The PDK used here is IHP SG13G2 with a modified .lib file: the timing, capacitance and power values were changed, while the .lef, .gds and wire RC files are unchanged. All results below are for the modified .lib, and differ from what the original PDK gives.

===== src/rtl/gate_test_sequencer_if.sv =====
// Bundle between the sweep sequencer and the gate-under-test harness.
// The slave side is the sequencer; the master side drives start/tables.
interface gate_test_sequencer_if #(
   parameter int ERR_W = 3
);
   logic             start;
   logic [3:0]       truth_tbl;
   logic             gate_y;
   logic             gate_a;
   logic             gate_b;
   logic             busy;
   logic             done;
   logic             pass;
   logic [ERR_W-1:0] err_count;
   logic [3:0]       fail_vec;

   modport master (
      output start, truth_tbl, gate_y,
      input  gate_a, gate_b, busy, done, pass, err_count, fail_vec
   );

   modport slave (
      input  start, truth_tbl, gate_y,
      output gate_a, gate_b, busy, done, pass, err_count, fail_vec
   );
endinterface


===== src/rtl/gate_test_sequencer.sv =====
// Drives all four operand pairs into an external 2-input gate and checks
// gate_y against a latched truth table, reporting per-vector failures.
module gate_test_sequencer #(
   parameter int SETTLE_CYCLES = 1,
   parameter int ERR_W         = 3
) (
   input logic clk,
   input logic rst_n,
   gate_test_sequencer_if.slave bus
);
   typedef enum logic [2:0] {IDLE, DRIVE, WAIT, CHECK, DONE} state_t;

   localparam int CW = (SETTLE_CYCLES > 1) ? $clog2(SETTLE_CYCLES) : 1;
   localparam logic [CW-1:0] W_LAST =
      CW'((SETTLE_CYCLES > 0) ? SETTLE_CYCLES - 1 : 0);
   localparam logic [ERR_W-1:0] ERR_MAX = '1;

   state_t           state_q, state_d;
   logic [1:0]       idx_q, idx_d;
   logic [CW-1:0]    wcnt_q, wcnt_d;
   logic [3:0]       tbl_q, tbl_d;
   logic [ERR_W-1:0] err_q, err_d;
   logic [3:0]       fail_q, fail_d;
   logic             pass_q, pass_d;
   logic             busy;
   logic             accept;

   always_ff @(posedge clk) begin
      if (!rst_n) begin
         state_q <= IDLE;
         idx_q   <= '0;
         wcnt_q  <= '0;
         tbl_q   <= '0;
         err_q   <= '0;
         fail_q  <= '0;
         pass_q  <= 1'b0;
      end else begin
         state_q <= state_d;
         idx_q   <= idx_d;
         wcnt_q  <= wcnt_d;
         tbl_q   <= tbl_d;
         err_q   <= err_d;
         fail_q  <= fail_d;
         pass_q  <= pass_d;
      end
   end

   always_comb begin
      state_d = state_q;
      idx_d   = idx_q;
      wcnt_d  = wcnt_q;
      tbl_d   = tbl_q;
      err_d   = err_q;
      fail_d  = fail_q;
      pass_d  = pass_q;
      // The edge leaving DONE is the first IDLE-equivalent edge, so a held
      // start chains sweeps without an idle bubble.
      accept  = bus.start && (state_q == IDLE || state_q == DONE);
      unique case (state_q)
         IDLE: state_d = IDLE;
         DRIVE: begin
            wcnt_d  = '0;
            state_d = (SETTLE_CYCLES > 0) ? WAIT : CHECK;
         end
         WAIT: begin
            if (wcnt_q == W_LAST) state_d = CHECK;
            else wcnt_d = wcnt_q + 1'b1;
         end
         CHECK: begin
            if (bus.gate_y != tbl_q[idx_q]) begin
               fail_d[idx_q] = 1'b1;
               if (err_q != ERR_MAX) err_d = err_q + 1'b1;
            end
            if (idx_q == 2'd3) begin
               state_d = DONE;
               pass_d  = (fail_d == 4'b0000);
            end else begin
               idx_d   = idx_q + 2'd1;
               state_d = DRIVE;
            end
         end
         DONE: state_d = IDLE;
         default: state_d = IDLE;
      endcase
      if (accept) begin
         tbl_d   = bus.truth_tbl;
         idx_d   = '0;
         err_d   = '0;
         fail_d  = '0;
         state_d = DRIVE;
      end
   end

   assign busy          = (state_q == DRIVE) || (state_q == WAIT) ||
                          (state_q == CHECK);
   assign bus.busy      = busy;
   assign bus.done      = (state_q == DONE);
   assign bus.gate_a    = busy & idx_q[1];
   assign bus.gate_b    = busy & idx_q[0];
   assign bus.pass      = pass_q;
   assign bus.err_count = err_q;
   assign bus.fail_vec  = fail_q;
endmodule


===== src/flat_wrapper.sv =====
// flat-port wrapper written by rule: the top's interface ports become plain ports
module gate_test_sequencer_flat 
#(
   parameter int SETTLE_CYCLES = 1,
   parameter int ERR_W         = 3
)
  (clk, rst_n, bus_start, bus_truth_tbl, bus_gate_y, bus_gate_a, bus_gate_b, bus_busy, bus_done, bus_pass, bus_err_count, bus_fail_vec);
  gate_test_sequencer_if #(.ERR_W(ERR_W)) bus_i ();
  input logic clk;
  input logic rst_n;
  input wire logic [$bits(bus_i.start)-1:0] bus_start;
  input wire logic [$bits(bus_i.truth_tbl)-1:0] bus_truth_tbl;
  input wire logic [$bits(bus_i.gate_y)-1:0] bus_gate_y;
  output wire logic [$bits(bus_i.gate_a)-1:0] bus_gate_a;
  output wire logic [$bits(bus_i.gate_b)-1:0] bus_gate_b;
  output wire logic [$bits(bus_i.busy)-1:0] bus_busy;
  output wire logic [$bits(bus_i.done)-1:0] bus_done;
  output wire logic [$bits(bus_i.pass)-1:0] bus_pass;
  output wire logic [$bits(bus_i.err_count)-1:0] bus_err_count;
  output wire logic [$bits(bus_i.fail_vec)-1:0] bus_fail_vec;
  assign bus_i.start = bus_start;
  assign bus_i.truth_tbl = bus_truth_tbl;
  assign bus_i.gate_y = bus_gate_y;
  assign bus_gate_a = bus_i.gate_a;
  assign bus_gate_b = bus_i.gate_b;
  assign bus_busy = bus_i.busy;
  assign bus_done = bus_i.done;
  assign bus_pass = bus_i.pass;
  assign bus_err_count = bus_i.err_count;
  assign bus_fail_vec = bus_i.fail_vec;
  gate_test_sequencer #(.SETTLE_CYCLES(SETTLE_CYCLES), .ERR_W(ERR_W)) u_core (.clk(clk), .rst_n(rst_n), .bus(bus_i));
endmodule

===== config.mk =====
export PLATFORM = ihp-sg13g2
export DESIGN_NAME = gate_test_sequencer_flat
export DESIGN_NICKNAME = d
export VERILOG_FILES = /design/src/rtl/gate_test_sequencer_if.sv /design/src/rtl/gate_test_sequencer.sv /design/src/flat_wrapper.sv
export SDC_FILE = /design/constraint.sdc
export NUM_CORES = 1
export LEC_CHECK = 0
export BUFFER_PORTS_ARGS = -buffer_cell sg13g2_buf_2
export CAP_MARGIN = 20
export CELL_PAD_IN_SITES_DETAIL_PLACEMENT = 0
export CELL_PAD_IN_SITES_GLOBAL_PLACEMENT = 2
export CORE_AREA = 35 35 102 105
export DETAILED_ROUTE_END_ITERATION = 12
export DIE_AREA = 0 0 137 140
export LIB_FILES = /design/modified/sg13g2_stdcell_typ_1p20V_25C.lib
export PLACE_DENSITY = 0.85
export SYNTH_ARGS = -nofsm -noshare
export SYNTH_HDL_FRONTEND = slang
export SYNTH_SLANG_ARGS = --single-unit

===== constraint.sdc =====
create_clock -name clk -period 2 [get_ports clk]
set_input_delay 0.3 -clock clk [delete_from_list [all_inputs] [get_ports clk]]
set_output_delay 0.3 -clock clk [all_outputs]
set_load 0.02 [all_outputs]

===== ihp-sg13g2_excerpts/config.mk =====
# Excerpt of ihp-sg13g2/config.mk
# The design's config.mk overrides what is set with ?=.
export DONT_USE_CELLS += \
sg13g2_lgcp_1 \
sg13g2_sighold \
sg13g2_slgcp_1 \
sg13g2_dfrbp_2
export IO_PLACER_V ?= Metal2
export IO_PLACER_H ?= Metal3
export MIN_ROUTING_LAYER    ?= Metal2
export MAX_ROUTING_LAYER    ?= Metal5

===== ihp-sg13g2_excerpts/tech.lef =====
# Excerpt of ihp-sg13g2/lef/sg13g2_tech.lef
LAYER Metal2
  TYPE ROUTING ;
  DIRECTION VERTICAL ;
  PITCH 0.48 ;
  WIDTH 0.20 ;
END Metal2
LAYER Metal3
  TYPE ROUTING ;
  DIRECTION HORIZONTAL ;
  PITCH 0.42 ;
  WIDTH 0.20 ;
END Metal3
LAYER Metal4
  TYPE ROUTING ;
  DIRECTION VERTICAL ;
  PITCH 0.48 ;
  WIDTH 0.20 ;
END Metal4
LAYER Metal5
  TYPE ROUTING ;
  DIRECTION HORIZONTAL ;
  PITCH 0.42 ;
  WIDTH 0.20 ;
END Metal5
# Excerpt of ihp-sg13g2/lef/sg13g2_stdcell.lef
SITE CoreSite
  CLASS CORE ;
  SIZE 0.48 BY 3.78 ;
END CoreSite

===== ihp-sg13g2_excerpts/setRC.tcl =====
# Excerpt of ihp-sg13g2/setRC.tcl
# Resistance in kohm and capacitance in pF, per um of wire. Final timing uses extracted values instead.
set_layer_rc -layer Metal2 -resistance 2.53519E-03 -capacitance 1.69121E-04
set_layer_rc -layer Metal3 -resistance 1.54329E-03 -capacitance 1.82832E-04
set_layer_rc -layer Metal4 -resistance 6.31424E-04 -capacitance 1.66454E-04
set_layer_rc -layer Metal5 -resistance 6.84051E-04 -capacitance 8.57431E-05
set_wire_rc -signal -resistance 2.07259E-03 -capacitance 1.73072E-04
set_wire_rc -clock -resistance 2.48603E-03 -capacitance 1.44812E-04

===== ihp-sg13g2_excerpts/modified/cells.lib =====
/* Modified .lib (not the original IHP SG13G2 values) */
/* An excerpt, not the whole library; the values are the modified ones that the flow read. Cells:
   for some kinds of gate, the type with the most instances after synthesis. It also covers part of
   the worst setup path after layout. Some of that path's arcs have their delay table, with only the
   index points near the path's slews and loads. Further tables are examples, with their first few
   index points only. Other cells, attributes and tables are omitted. */
/* /design/modified/sg13g2_stdcell_typ_1p20V_25C.lib (modified) */
library (sg13g2_stdcell_typ_1p20V_25C) {
  delay_model : table_lookup;
  capacitive_load_unit (1,pf);
  leakage_power_unit : "1pW";
  time_unit : "1ns";
  voltage_unit : "1V";
  input_threshold_pct_fall : 50;
  input_threshold_pct_rise : 50;
  nom_voltage : 1.2;
  output_threshold_pct_fall : 50;
  output_threshold_pct_rise : 50;
  slew_lower_threshold_pct_fall : 20;
  slew_lower_threshold_pct_rise : 20;
  slew_upper_threshold_pct_fall : 80;
  slew_upper_threshold_pct_rise : 80;
  power_lut_template (POWER_7x7ds1) {
    variable_1 : input_transition_time;
    variable_2 : total_output_net_capacitance;
  }
  lu_table_template (TIMING_DELAY_7x7ds1) {
    variable_1 : input_net_transition;
    variable_2 : total_output_net_capacitance;
  }
  power_lut_template (passive_POWER_7x1ds1) {
    variable_1 : input_transition_time;
  }
  cell (sg13g2_a21oi_1) {
    area : 9.072;
    cell_leakage_power : 96.1607;
    pin (Y) {
      direction : "output";
      function : "!((A1*A2)+B1)";
      timing () {
        related_pin : "A1";
        timing_sense : negative_unate;
        timing_type : combinational;
        cell_rise (TIMING_DELAY_7x7ds1) {
          index_1 ("0.0186, 0.0966");
          index_2 ("0.001, 0.0234");
          values ( \
            "0.0764636, 0.291286", \
            "0.118416, 0.344194" \
          );
        }
      }
      internal_power () {
        related_pin : "B1";
        rise_power (POWER_7x7ds1) {
          index_1 ("0.0186, 0.0966, 0.174");
          index_2 ("0.001, 0.0234, 0.039");
          values ( \
            "0.00284417, 0.00341164, 0.00335929", \
            "0.00276878, 0.00309601, 0.00315693", \
            "0.00296408, 0.00299893, 0.00307439" \
          );
        }
      }
    }
    pin (A1) {
      direction : "input";
      capacitance : 0.00316462;
    }
    pin (A2) {
      direction : "input";
      capacitance : 0.00320196;
    }
    pin (B1) {
      direction : "input";
      capacitance : 0.0030222;
    }
  }
  cell (sg13g2_and2_1) {
    area : 9.072;
    cell_leakage_power : 123.849;
    pin (X) {
      direction : "output";
      function : "(A*B)";
      timing () {
        related_pin : "A";
        timing_sense : positive_unate;
        timing_type : combinational;
        cell_rise (TIMING_DELAY_7x7ds1) {
          index_1 ("0.0186, 0.0966");
          index_2 ("0.001, 0.0234, 0.039");
          values ( \
            "0.0841978, 0.171554, 0.227057", \
            "0.125079, 0.213671, 0.269077" \
          );
        }
      }
    }
    pin (A) {
      direction : "input";
      capacitance : 0.00239001;
    }
    pin (B) {
      direction : "input";
      capacitance : 0.00238395;
    }
  }
  cell (sg13g2_buf_1) {
    area : 7.2576;
    cell_leakage_power : 118.039;
    pin (X) {
      direction : "output";
      function : "A";
      timing () {
        related_pin : "A";
        timing_sense : positive_unate;
        timing_type : combinational;
        cell_rise (TIMING_DELAY_7x7ds1) {
          index_1 ("0.174, 0.3294");
          index_2 ("0.001, 0.0234");
          values ( \
            "0.155682, 0.256168", \
            "0.199362, 0.304056" \
          );
        }
      }
    }
    pin (A) {
      direction : "input";
      capacitance : 0.00217285;
    }
  }
  cell (sg13g2_buf_2) {
    area : 9.072;
    pin (X) {
      direction : "output";
      function : "A";
      timing () {
        related_pin : "A";
        timing_sense : positive_unate;
        timing_type : combinational;
        cell_fall (TIMING_DELAY_7x7ds1) {
          index_1 ("0.0186, 0.0966");
          index_2 ("0.001, 0.0468");
          values ( \
            "0.0915716, 0.183852", \
            "0.145993, 0.240224" \
          );
        }
      }
    }
    pin (A) {
      direction : "input";
      capacitance : 0.00251449;
    }
  }
  cell (sg13g2_dfrbpq_1) {
    area : 48.9888;
    cell_leakage_power : 581.988;
    pin (Q) {
      direction : "output";
      function : "IQ";
      timing () {
        related_pin : "CLK";
        timing_sense : non_unate;
        timing_type : rising_edge;
        cell_fall (TIMING_DELAY_7x7ds1) {
          index_1 ("0.0966, 0.174");
          index_2 ("0.001, 0.0234, 0.039");
          values ( \
            "0.218759, 0.281412, 0.321027", \
            "0.247582, 0.310202, 0.349774" \
          );
        }
      }
    }
    pin (CLK) {
      direction : "input";
      capacitance : 0.00332362;
      internal_power () {
        rise_power (passive_POWER_7x1ds1) {
          index_1 ("0.0186, 0.0966");
          values ( \
            "0.0138085, 0.0133256" \
          );
        }
      }
    }
    pin (D) {
      direction : "input";
      capacitance : 0.00170354;
    }
    pin (RESET_B) {
      direction : "input";
      capacitance : 0.00610399;
    }
    ff (IQ,IQN) {
      clear : "RESET_B'";
      clocked_on : "CLK";
      next_state : "D";
    }
  }
  cell (sg13g2_inv_1) {
    area : 5.4432;
    cell_leakage_power : 54.1828;
    pin (Y) {
      direction : "output";
      function : "!(A)";
      timing () {
        related_pin : "A";
        timing_sense : negative_unate;
        timing_type : combinational;
        cell_rise (TIMING_DELAY_7x7ds1) {
          index_1 ("0.0186, 0.0966");
          index_2 ("0.001, 0.0234");
          values ( \
            "0.0316696, 0.130741", \
            "0.0613434, 0.196164" \
          );
        }
      }
    }
    pin (A) {
      direction : "input";
      capacitance : 0.0030395;
    }
  }
  cell (sg13g2_mux4_1) {
    area : 38.1024;
    cell_leakage_power : 325.483;
    pin (X) {
      direction : "output";
      function : "(A0*(!S0*!S1))+(A1*(S0*!S1))+(A2*(!S0*S1))+(A3*(S0*S1))";
      timing () {
        related_pin : "A0";
        timing_sense : positive_unate;
        timing_type : combinational;
        cell_rise (TIMING_DELAY_7x7ds1) {
          index_1 ("0.0186, 0.0966, 0.174");
          index_2 ("0.001, 0.0234, 0.039");
          values ( \
            "0.166367, 0.262782, 0.317192", \
            "0.20624, 0.302818, 0.357249", \
            "0.239584, 0.337309, 0.391765" \
          );
        }
      }
    }
    pin (A0) {
      direction : "input";
      capacitance : 0.00236504;
    }
    pin (A1) {
      direction : "input";
      capacitance : 0.00234578;
    }
    pin (A2) {
      direction : "input";
      capacitance : 0.00236389;
    }
    pin (A3) {
      direction : "input";
      capacitance : 0.00241639;
    }
    pin (S0) {
      direction : "input";
      capacitance : 0.00701146;
    }
    pin (S1) {
      direction : "input";
      capacitance : 0.00426534;
    }
  }
  cell (sg13g2_nand2_1) {
    area : 7.2576;
    cell_leakage_power : 73.121;
    pin (Y) {
      direction : "output";
      function : "!(A*B)";
      timing () {
        related_pin : "A";
        timing_sense : negative_unate;
        timing_type : combinational;
        cell_rise (TIMING_DELAY_7x7ds1) {
          index_1 ("0.0186, 0.0966, 0.174");
          index_2 ("0.001, 0.0234, 0.039");
          values ( \
            "0.0206734, 0.0790429, 0.118387", \
            "0.0397721, 0.117857, 0.158605", \
            "0.0493032, 0.14861, 0.194225" \
          );
        }
      }
    }
    pin (A) {
      direction : "input";
      capacitance : 0.00253962;
    }
    pin (B) {
      direction : "input";
      capacitance : 0.00262075;
    }
  }
  cell (sg13g2_nor2_1) {
    area : 7.2576;
    cell_leakage_power : 90.3866;
    pin (Y) {
      direction : "output";
      function : "!(A+B)";
      timing () {
        related_pin : "B";
        timing_sense : negative_unate;
        timing_type : combinational;
        cell_rise (TIMING_DELAY_7x7ds1) {
          index_1 ("0.0186, 0.0966");
          index_2 ("0.001, 0.0234, 0.039");
          values ( \
            "0.0549377, 0.26022, 0.399864", \
            "0.0903934, 0.314941, 0.454741" \
          );
        }
      }
      internal_power () {
        related_pin : "B";
        rise_power (POWER_7x7ds1) {
          index_1 ("0.0186, 0.0966");
          index_2 ("0.001, 0.0234");
          values ( \
            "0.00289849, 0.00344062", \
            "0.00279025, 0.00311195" \
          );
        }
      }
    }
    pin (A) {
      direction : "input";
      capacitance : 0.0035576;
    }
    pin (B) {
      direction : "input";
      capacitance : 0.0034153;
    }
  }
  cell (sg13g2_nor3_1) {
    area : 9.072;
    pin (Y) {
      direction : "output";
      function : "!(A+B+C)";
      timing () {
        related_pin : "C";
        timing_sense : negative_unate;
        timing_type : combinational;
        cell_fall (TIMING_DELAY_7x7ds1) {
          index_1 ("0.0186, 0.0966, 0.174, 0.3294");
          index_2 ("0.001, 0.0234, 0.039");
          values ( \
            "0.0369894, 0.113626, 0.165094", \
            "0.0735063, 0.185137, 0.241299", \
            "0.092706, 0.23837, 0.304332", \
            "0.116557, 0.317595, 0.402809" \
          );
        }
      }
    }
    pin (A) {
      direction : "input";
      capacitance : 0.00352285;
    }
    pin (B) {
      direction : "input";
      capacitance : 0.00353604;
    }
    pin (C) {
      direction : "input";
      capacitance : 0.00339155;
    }
  }
  cell (sg13g2_o21ai_1) {
    area : 9.072;
    cell_leakage_power : 158.3;
    pin (Y) {
      direction : "output";
      function : "!((A1+A2)*B1)";
      timing () {
        related_pin : "A1";
        timing_sense : negative_unate;
        timing_type : combinational;
        cell_rise (TIMING_DELAY_7x7ds1) {
          index_1 ("0.0186, 0.0966, 0.174");
          index_2 ("0.001, 0.0234, 0.039");
          values ( \
            "0.0741941, 0.248226, 0.367392", \
            "0.105837, 0.284196, 0.403676", \
            "0.126411, 0.314979, 0.434897" \
          );
        }
      }
    }
    pin (A1) {
      direction : "input";
      capacitance : 0.00370871;
    }
    pin (A2) {
      direction : "input";
      capacitance : 0.00367466;
    }
    pin (B1) {
      direction : "input";
      capacitance : 0.00353059;
    }
  }
  cell (sg13g2_tiehi) {
    area : 7.2576;
    cell_leakage_power : 63.292;
    pin (L_HI) {
      direction : "output";
      function : "1";
    }
  }
  cell (sg13g2_xnor2_1) {
    area : 14.5152;
    cell_leakage_power : 138.285;
    pin (Y) {
      direction : "output";
      function : "!(A^B)";
      timing () {
        related_pin : "A";
        timing_sense : non_unate;
        timing_type : combinational;
        cell_rise (TIMING_DELAY_7x7ds1) {
          index_1 ("0.0186, 0.0966");
          index_2 ("0.001, 0.0234");
          values ( \
            "0.0587478, 0.201328", \
            "0.0884928, 0.23607" \
          );
        }
      }
    }
    pin (A) {
      direction : "input";
      capacitance : 0.0069148;
    }
    pin (B) {
      direction : "input";
      capacitance : 0.00625862;
    }
  }
}

Results with the modified .lib:
Word level (Yosys, flattened, before mapping)
Index checks and enable logic that the tools add are counted.
- register bits: 18
- input port bits: 8
- output and inout bits: 12
- logic and storage cells: 51
- $add $sub $neg: 3
- magnitude comparators: 2
- eq/ne operators: 9
- multiplexer cells: 12
- bitwise logic cells: 5
- reductions and logical operators: 12
- operators by type and width (cell ; count):
    3-bit case mux with 3 select lines ; 1
    4-bit 2-to-1 mux ; 2
    3-bit by 2-bit == test with 1-bit output (second input constant) ; 2
    3-bit 2-to-1 mux ; 2
    3-bit != test (second input constant) ; 2
    4-bit logical NOT ; 1
    1-bit 2-to-1 mux ; 4
    4-bit OR ; 1
    2-bit AND reduction ; 2
    3-bit by 1-bit adder with 3-bit output (second input constant) ; 1
    3-bit by 1-bit == test with 1-bit output (second input constant) ; 1
    3-bit == test (second input constant) ; 1
    3-bit logical NOT ; 1
    1-bit logical OR ; 3
    2-bit by 3-bit < comparator with 1-bit output (second input constant) ; 1
    3-bit AND reduction ; 1
    2-bit by 1-bit adder with 2-bit output (second input constant) ; 1
    1-bit AND ; 2
    1-bit binary-select mux with 2-bit select ; 1
    1-bit demux with 2-bit select ; 1
    2-bit == test (second input constant) ; 1
    2-bit by 1-bit >= comparator with 1-bit output (second input constant) ; 1
    1-bit logical AND ; 2
    2-bit != test (second input constant) ; 1
    other kinds (6) ; 7

Logic depth before layout (Yosys ltp)
- depth after elaboration: 8
- gate-level depth with buffers: 5
- gate-level depth less buffers: 4

Worst setup path before layout
No wires, ideal clock.
- path type: register to register
- from: register u_core.idx_q[0]
- to: register u_core.err_q[1] (netlist: u_core.bus.err_count[1])
- library setup time: 0.175 ns
- arrival: 1.214 ns
- required time: 1.825 ns
- path slack: 0.611 ns
- cell stages (with the launch flop): 5
- buffers on the path: 0
- period minus slack after synthesis: 1.389 ns
- path through: dfrbpq_1 mux4_1 xor2_1 a21oi_2 nor4_2
- longest elaborated chain between the ends: 4
- ends and longest elaborated chain (element ; RTL line ; source):
    start, declared ; gate_test_sequencer.sv:19 ; logic [1:0] idx_q, idx_d;
    start signal, assigned ; gate_test_sequencer.sv:39 ; idx_q <= idx_d;
    1-bit binary-select mux with 2-bit select ; gate_test_sequencer.sv:70 ; if (bus.gate_y != tbl_q[idx_q]) begin
    1-bit 2-to-1 mux (not written as such) ; gate_test_sequencer.sv:70 ;
    1-bit != test ; gate_test_sequencer.sv:70 ;
    3-bit AND reduction (no source line) ; n/a ;
    end signal, assigned ; gate_test_sequencer.sv:42 ; err_q <= err_d;
    end, declared ; gate_test_sequencer.sv:22 ; logic [ERR_W-1:0] err_q, err_d;
Every way passes these cells. The select of a mux whose other input is x is not followed.
A chain may end at the register's enable or synchronous reset.

Final worst setup path
- from: register u_core.state_q[0]
- to: output port bus_gate_b
- longest elaborated chain between the ends: 4
- elaborated cells between the ends (all ways): 6
- those cells by class: eq/ne: 3; bitwise: 1; reduce/logical: 2
- ends and longest elaborated chain (element ; RTL line ; source):
    start, declared ; gate_test_sequencer.sv:18 ; state_t state_q, state_d;
    start signal, assigned ; gate_test_sequencer.sv:38 ; state_q <= state_d;
    3-bit by 1-bit == test with 1-bit output / 3-bit by 2-bit == test with 1-bit output (equally long branches) ; gate_test_sequencer.sv:94 ; assign busy = (state_q == DRIVE) || (state_q == WAIT) ||
    1-bit logical OR ; gate_test_sequencer.sv:94 ;
    1-bit logical OR * ; gate_test_sequencer.sv:94 ;
    1-bit AND * ; gate_test_sequencer.sv:99 ; assign bus.gate_b = busy & idx_q[0];
    end, declared ; flat_wrapper.sv:15 ; output wire logic [$bits(bus_i.gate_b)-1:0] bus_gate_b;
Mark *: on every way between the ends. The rest lies on a longest branch, timed or not.

The excerpt's cells in the synthesized netlist
- instances and area (cell type ; count ; area (sq um)):
    dfrbpq_1 ; 17 ; 832.8
    a21oi_1 ; 13 ; 117.9
    nor2_1 ; 9 ; 65.3
    nand2_1 ; 8 ; 58.1
    nor3_1 ; 6 ; 54.4
    inv_1 ; 5 ; 27.2
    and2_1 ; 4 ; 36.3
    o21ai_1 ; 2 ; 18.1
    mux4_1 ; 1 ; 38.1
    xnor2_1 ; 1 ; 14.5
    buf_1 ; 1 ; 7.3
    tiehi ; 1 ; 7.3
    types not in the excerpt (10) ; 16 ; 194.1
    all cells ; 84 ; 1471.5

Cell delays on the worst setup path of the routed design
Extracted parasitics: loads include the wires, and delays are computed at the effective capacitance, not at the whole load.
- path type: register to output
- launch clock arrival: 0.3081 ns
- arc by arc (cell type ; pins ; transitions ; wire delay to the input (ns) ; input slew (ns) ; fanout ; load capacitance (pF) ; arc delay (ns)):
    dfrbpq_1 ; CLK -> Q ; rise -> fall ; 0.0000 ; 0.0984 ; 5 ; 0.0214 ; 0.2766
    nor2_1 ; B -> Y ; fall -> rise ; 0.0000 ; 0.0836 ; 4 ; 0.0142 ; 0.2147
    buf_1 ; A -> X ; rise -> rise ; 0.0001 ; 0.2133 ; 5 ; 0.0214 ; 0.2590
    nor3_1 ; C -> Y ; rise -> fall ; 0.0001 ; 0.1446 ; 1 ; 0.0029 ; 0.0969
    buf_2 ; A -> X ; fall -> fall ; 0.0000 ; 0.0701 ; 1 ; 0.0234 ; 0.1729
- arrival: 1.3289 ns
- required time: 1.7000 ns
- path slack: 0.3711 ns

Results with the modified .lib:
==> results.ini <==
[routing]
wl_metal4_um=7
wl_metal2_mm=1.734
wl_per_cell_um=22.94
routed_wl_mm=2.959
via_count=661
drtPass1Iterations=3
drt-vias-per-instance=5.124
wl_metal3_mm=1.217
drt_iter0_drc=27
post-route-drc-count=0
ant_nets=0

[setup_path]
crit_type=reg2out
endpoint_kind=output pin
cp_max_fo=5
worstPathArrival_ns=1.33
cp-start-kind=flip-flop
required_ns=1.70

[logic_synthesis]
syn_area_per_cell_um2=17.52
synth_area_leader_cell=dfrbpq_1
synthFlopType=dfrbpq_1
yosysMostFrequentCell=dfrbpq_1
synthTopCellsByArea=dfrbpq_1, a21oi_1, nor2_1, nand2_1, nor3_1
synth_commonest_cells=dfrbpq_1, a21oi_1, nor2_1
yosys_warnings=1
netlist_instances=84
synth_seq_area_share_pct=56.60
synth_cell_type_count=22
synth-seq-cells=17
yosys.area.top_type_share_pct=56.60
syn_area_um2=1471

[clock_tree]
htreeDepth=2
cts_tree=built
cts_buffers=5
cts_hold_buffers=0
postCtsSetupRepairBufs=0
cts_buffer_depth=2
cts-resized-gates=0
clock-sinks=17
clk_pin_slew_worst_paths_ns=0.10
cts-root-buf=buf_2
clk_latency_ns=0.31

[global_routing]
grt_pass1_wl_mm=4.608
antenna_found_initial=0
grt_max_degree=9
grt_overflow=0
track_usage_pct=2.224
grt_pass1_vias=694

[placed_design]
routabilityCongestion=0.4926
port-buffer-count=19
hpwl_mm=2.439

[floorplan]
coreArea_um2=4287
dieArea_um2=19180
initial_core_util_pct=34.32
num_io_pins=20
tapCellCount=0
die_h_um=140
die_w_um=137
rows=17

[final_layout]
postLayoutCoreUtil_pct=43.46
final_nets=136
multi_input_comb_area_um2=596.9
synthToLayoutAreaGrowth_pct=26.63
layout-drive-gt1-share_pct=22.48
fill_cells=287
seq_area_um2=832.8
diodes=0

[timing]
finalHoldViolCount=0
drv_fanout=0
relSlewSlack_pct=89.06
setup-violations-final=0
finClkSkew_ns=0.01064
period_needed_ns=1.629
grt_setup_unrepaired=no
fmax_mhz=613.9
slew_viol_final=0
post-route-period-util_pct=81.45
tightest_slew_ns=0.2743
fin_setup_tns_ns=0

[outcome]
status=finished clean

[power]
ir_worst_vdd_mv=2.291
power_density_nw_per_um2=475.0
power_leakage_nw=165.9

[flow_run]
maxCapViolations=0

[worst_hold_path]
hp-class=in2reg

power by group:
part | total (mW) | internal (mW) | switching (mW)
logic | 0.0794 | 0.0344 | 0.0449
registers | 0.599 | 0.591 | 0.00854
clock network | 0.207 | 0.120 | 0.0866
total | 0.885 | 0.745 | 0.140
worst max-delay path: stages (launching register included):
cell	delay [ns]
dfrbpq_1	0.28
nor2_1	0.21
buf_1	0.26
nor3_1	0.10
buf_2	0.17
worst paths after layout:
check                                         endpoint                          from  slack (ns)  depth (start not counted)
setup / recovery                            bus_gate_b  u_core.state_q[0]$_SDFF_PN0_        0.37                          4
hold / removal            u_core.state_q[2]$_SDFF_PP0_                         rst_n        0.21                          2
setup reg to reg  u_core.bus.err_count[1]$_SDFFE_PP0P_  u_core.idx_q[0]$_SDFFE_PP0P_        0.37                          5
hold reg to reg           u_core.tbl_q[2]$_SDFFE_PN0P_  u_core.tbl_q[2]$_SDFFE_PN0P_        0.39                          2
through the flow:
step / setup WS, ns / hold slack, ns / power, mW / instance area [um^2] / cells
after global placement: 0.4753 / 0.3659 / 0.6934 / 1774 / 121
after detailed placement: 0.3998 / 0.3614 / 0.6953 / 1774 / 121
final: 0.3711 / 0.2118 / 0.8852 / 1863 / 129
after floorplan: 0.6109 / 0.3399 / 0.6674 / 1588 / 100
after CTS: 0.3389 / 0.2033 / 0.8894 / 1863 / 129
after global routing: 0.2354 / 0.1750 / 0.9119 / 1863 / 129
layer usage:
layer | vias to the layer above | GRT usage [%] | part of all wire [%]
Metal1 | 379 | - | -
Metal3 | 4 | 3.674 | 41
Metal2 | 278 | 5.417 | 59
Metal4 | 0 | 0 | 0.24
Metal5 | - | 0 | 0
cells in the final DEF (no fill, tap or decap), drive strengths merged:
cell type	count
a21oi	14
and2	4
and3	1
and4	2
buf	30
dfrbpq	17
inv	5
mux4	1
nand2	8
nand3	5
nand3b	2
nand4	1
nor2	9
nor2b	1
nor3	6
nor4	2
o21ai	2
tiehi	17
xnor2	1
xor2	1
area by class of cell:
cell class | instances | area share [%]
flip-flops and latches | 17 | 44.69
multi-input cells | 60 | 32.04
repair buffers | 22 | 10.42
tie cells | 17 | 6.621
clock buffers | 8 | 4.771
inverters | 5 | 1.461
cells by family after synthesis:
group                  Yosys count  share of synthesized area, %
other                            1                        0.4932
multiplexers                     1                         2.589
buffers and inverters            6                         2.343
XOR/XNOR                         2                         1.973
flip-flops                      17                         56.60
AND/OR/NAND/NOR                 41                         25.77
AO/OA/AOI/OAI                   16                         10.23
state kept, by name, indices dropped and copies added, names as in the netlist:
signal and count:
u_core.bus.fail_vec 4, u_core.idx_q 2, u_core.tbl_q 4, u_core.bus.pass 1, u_core.bus.err_count 3, u_core.state_q 3
Note: power is estimated with default switching activity, not from simulation.
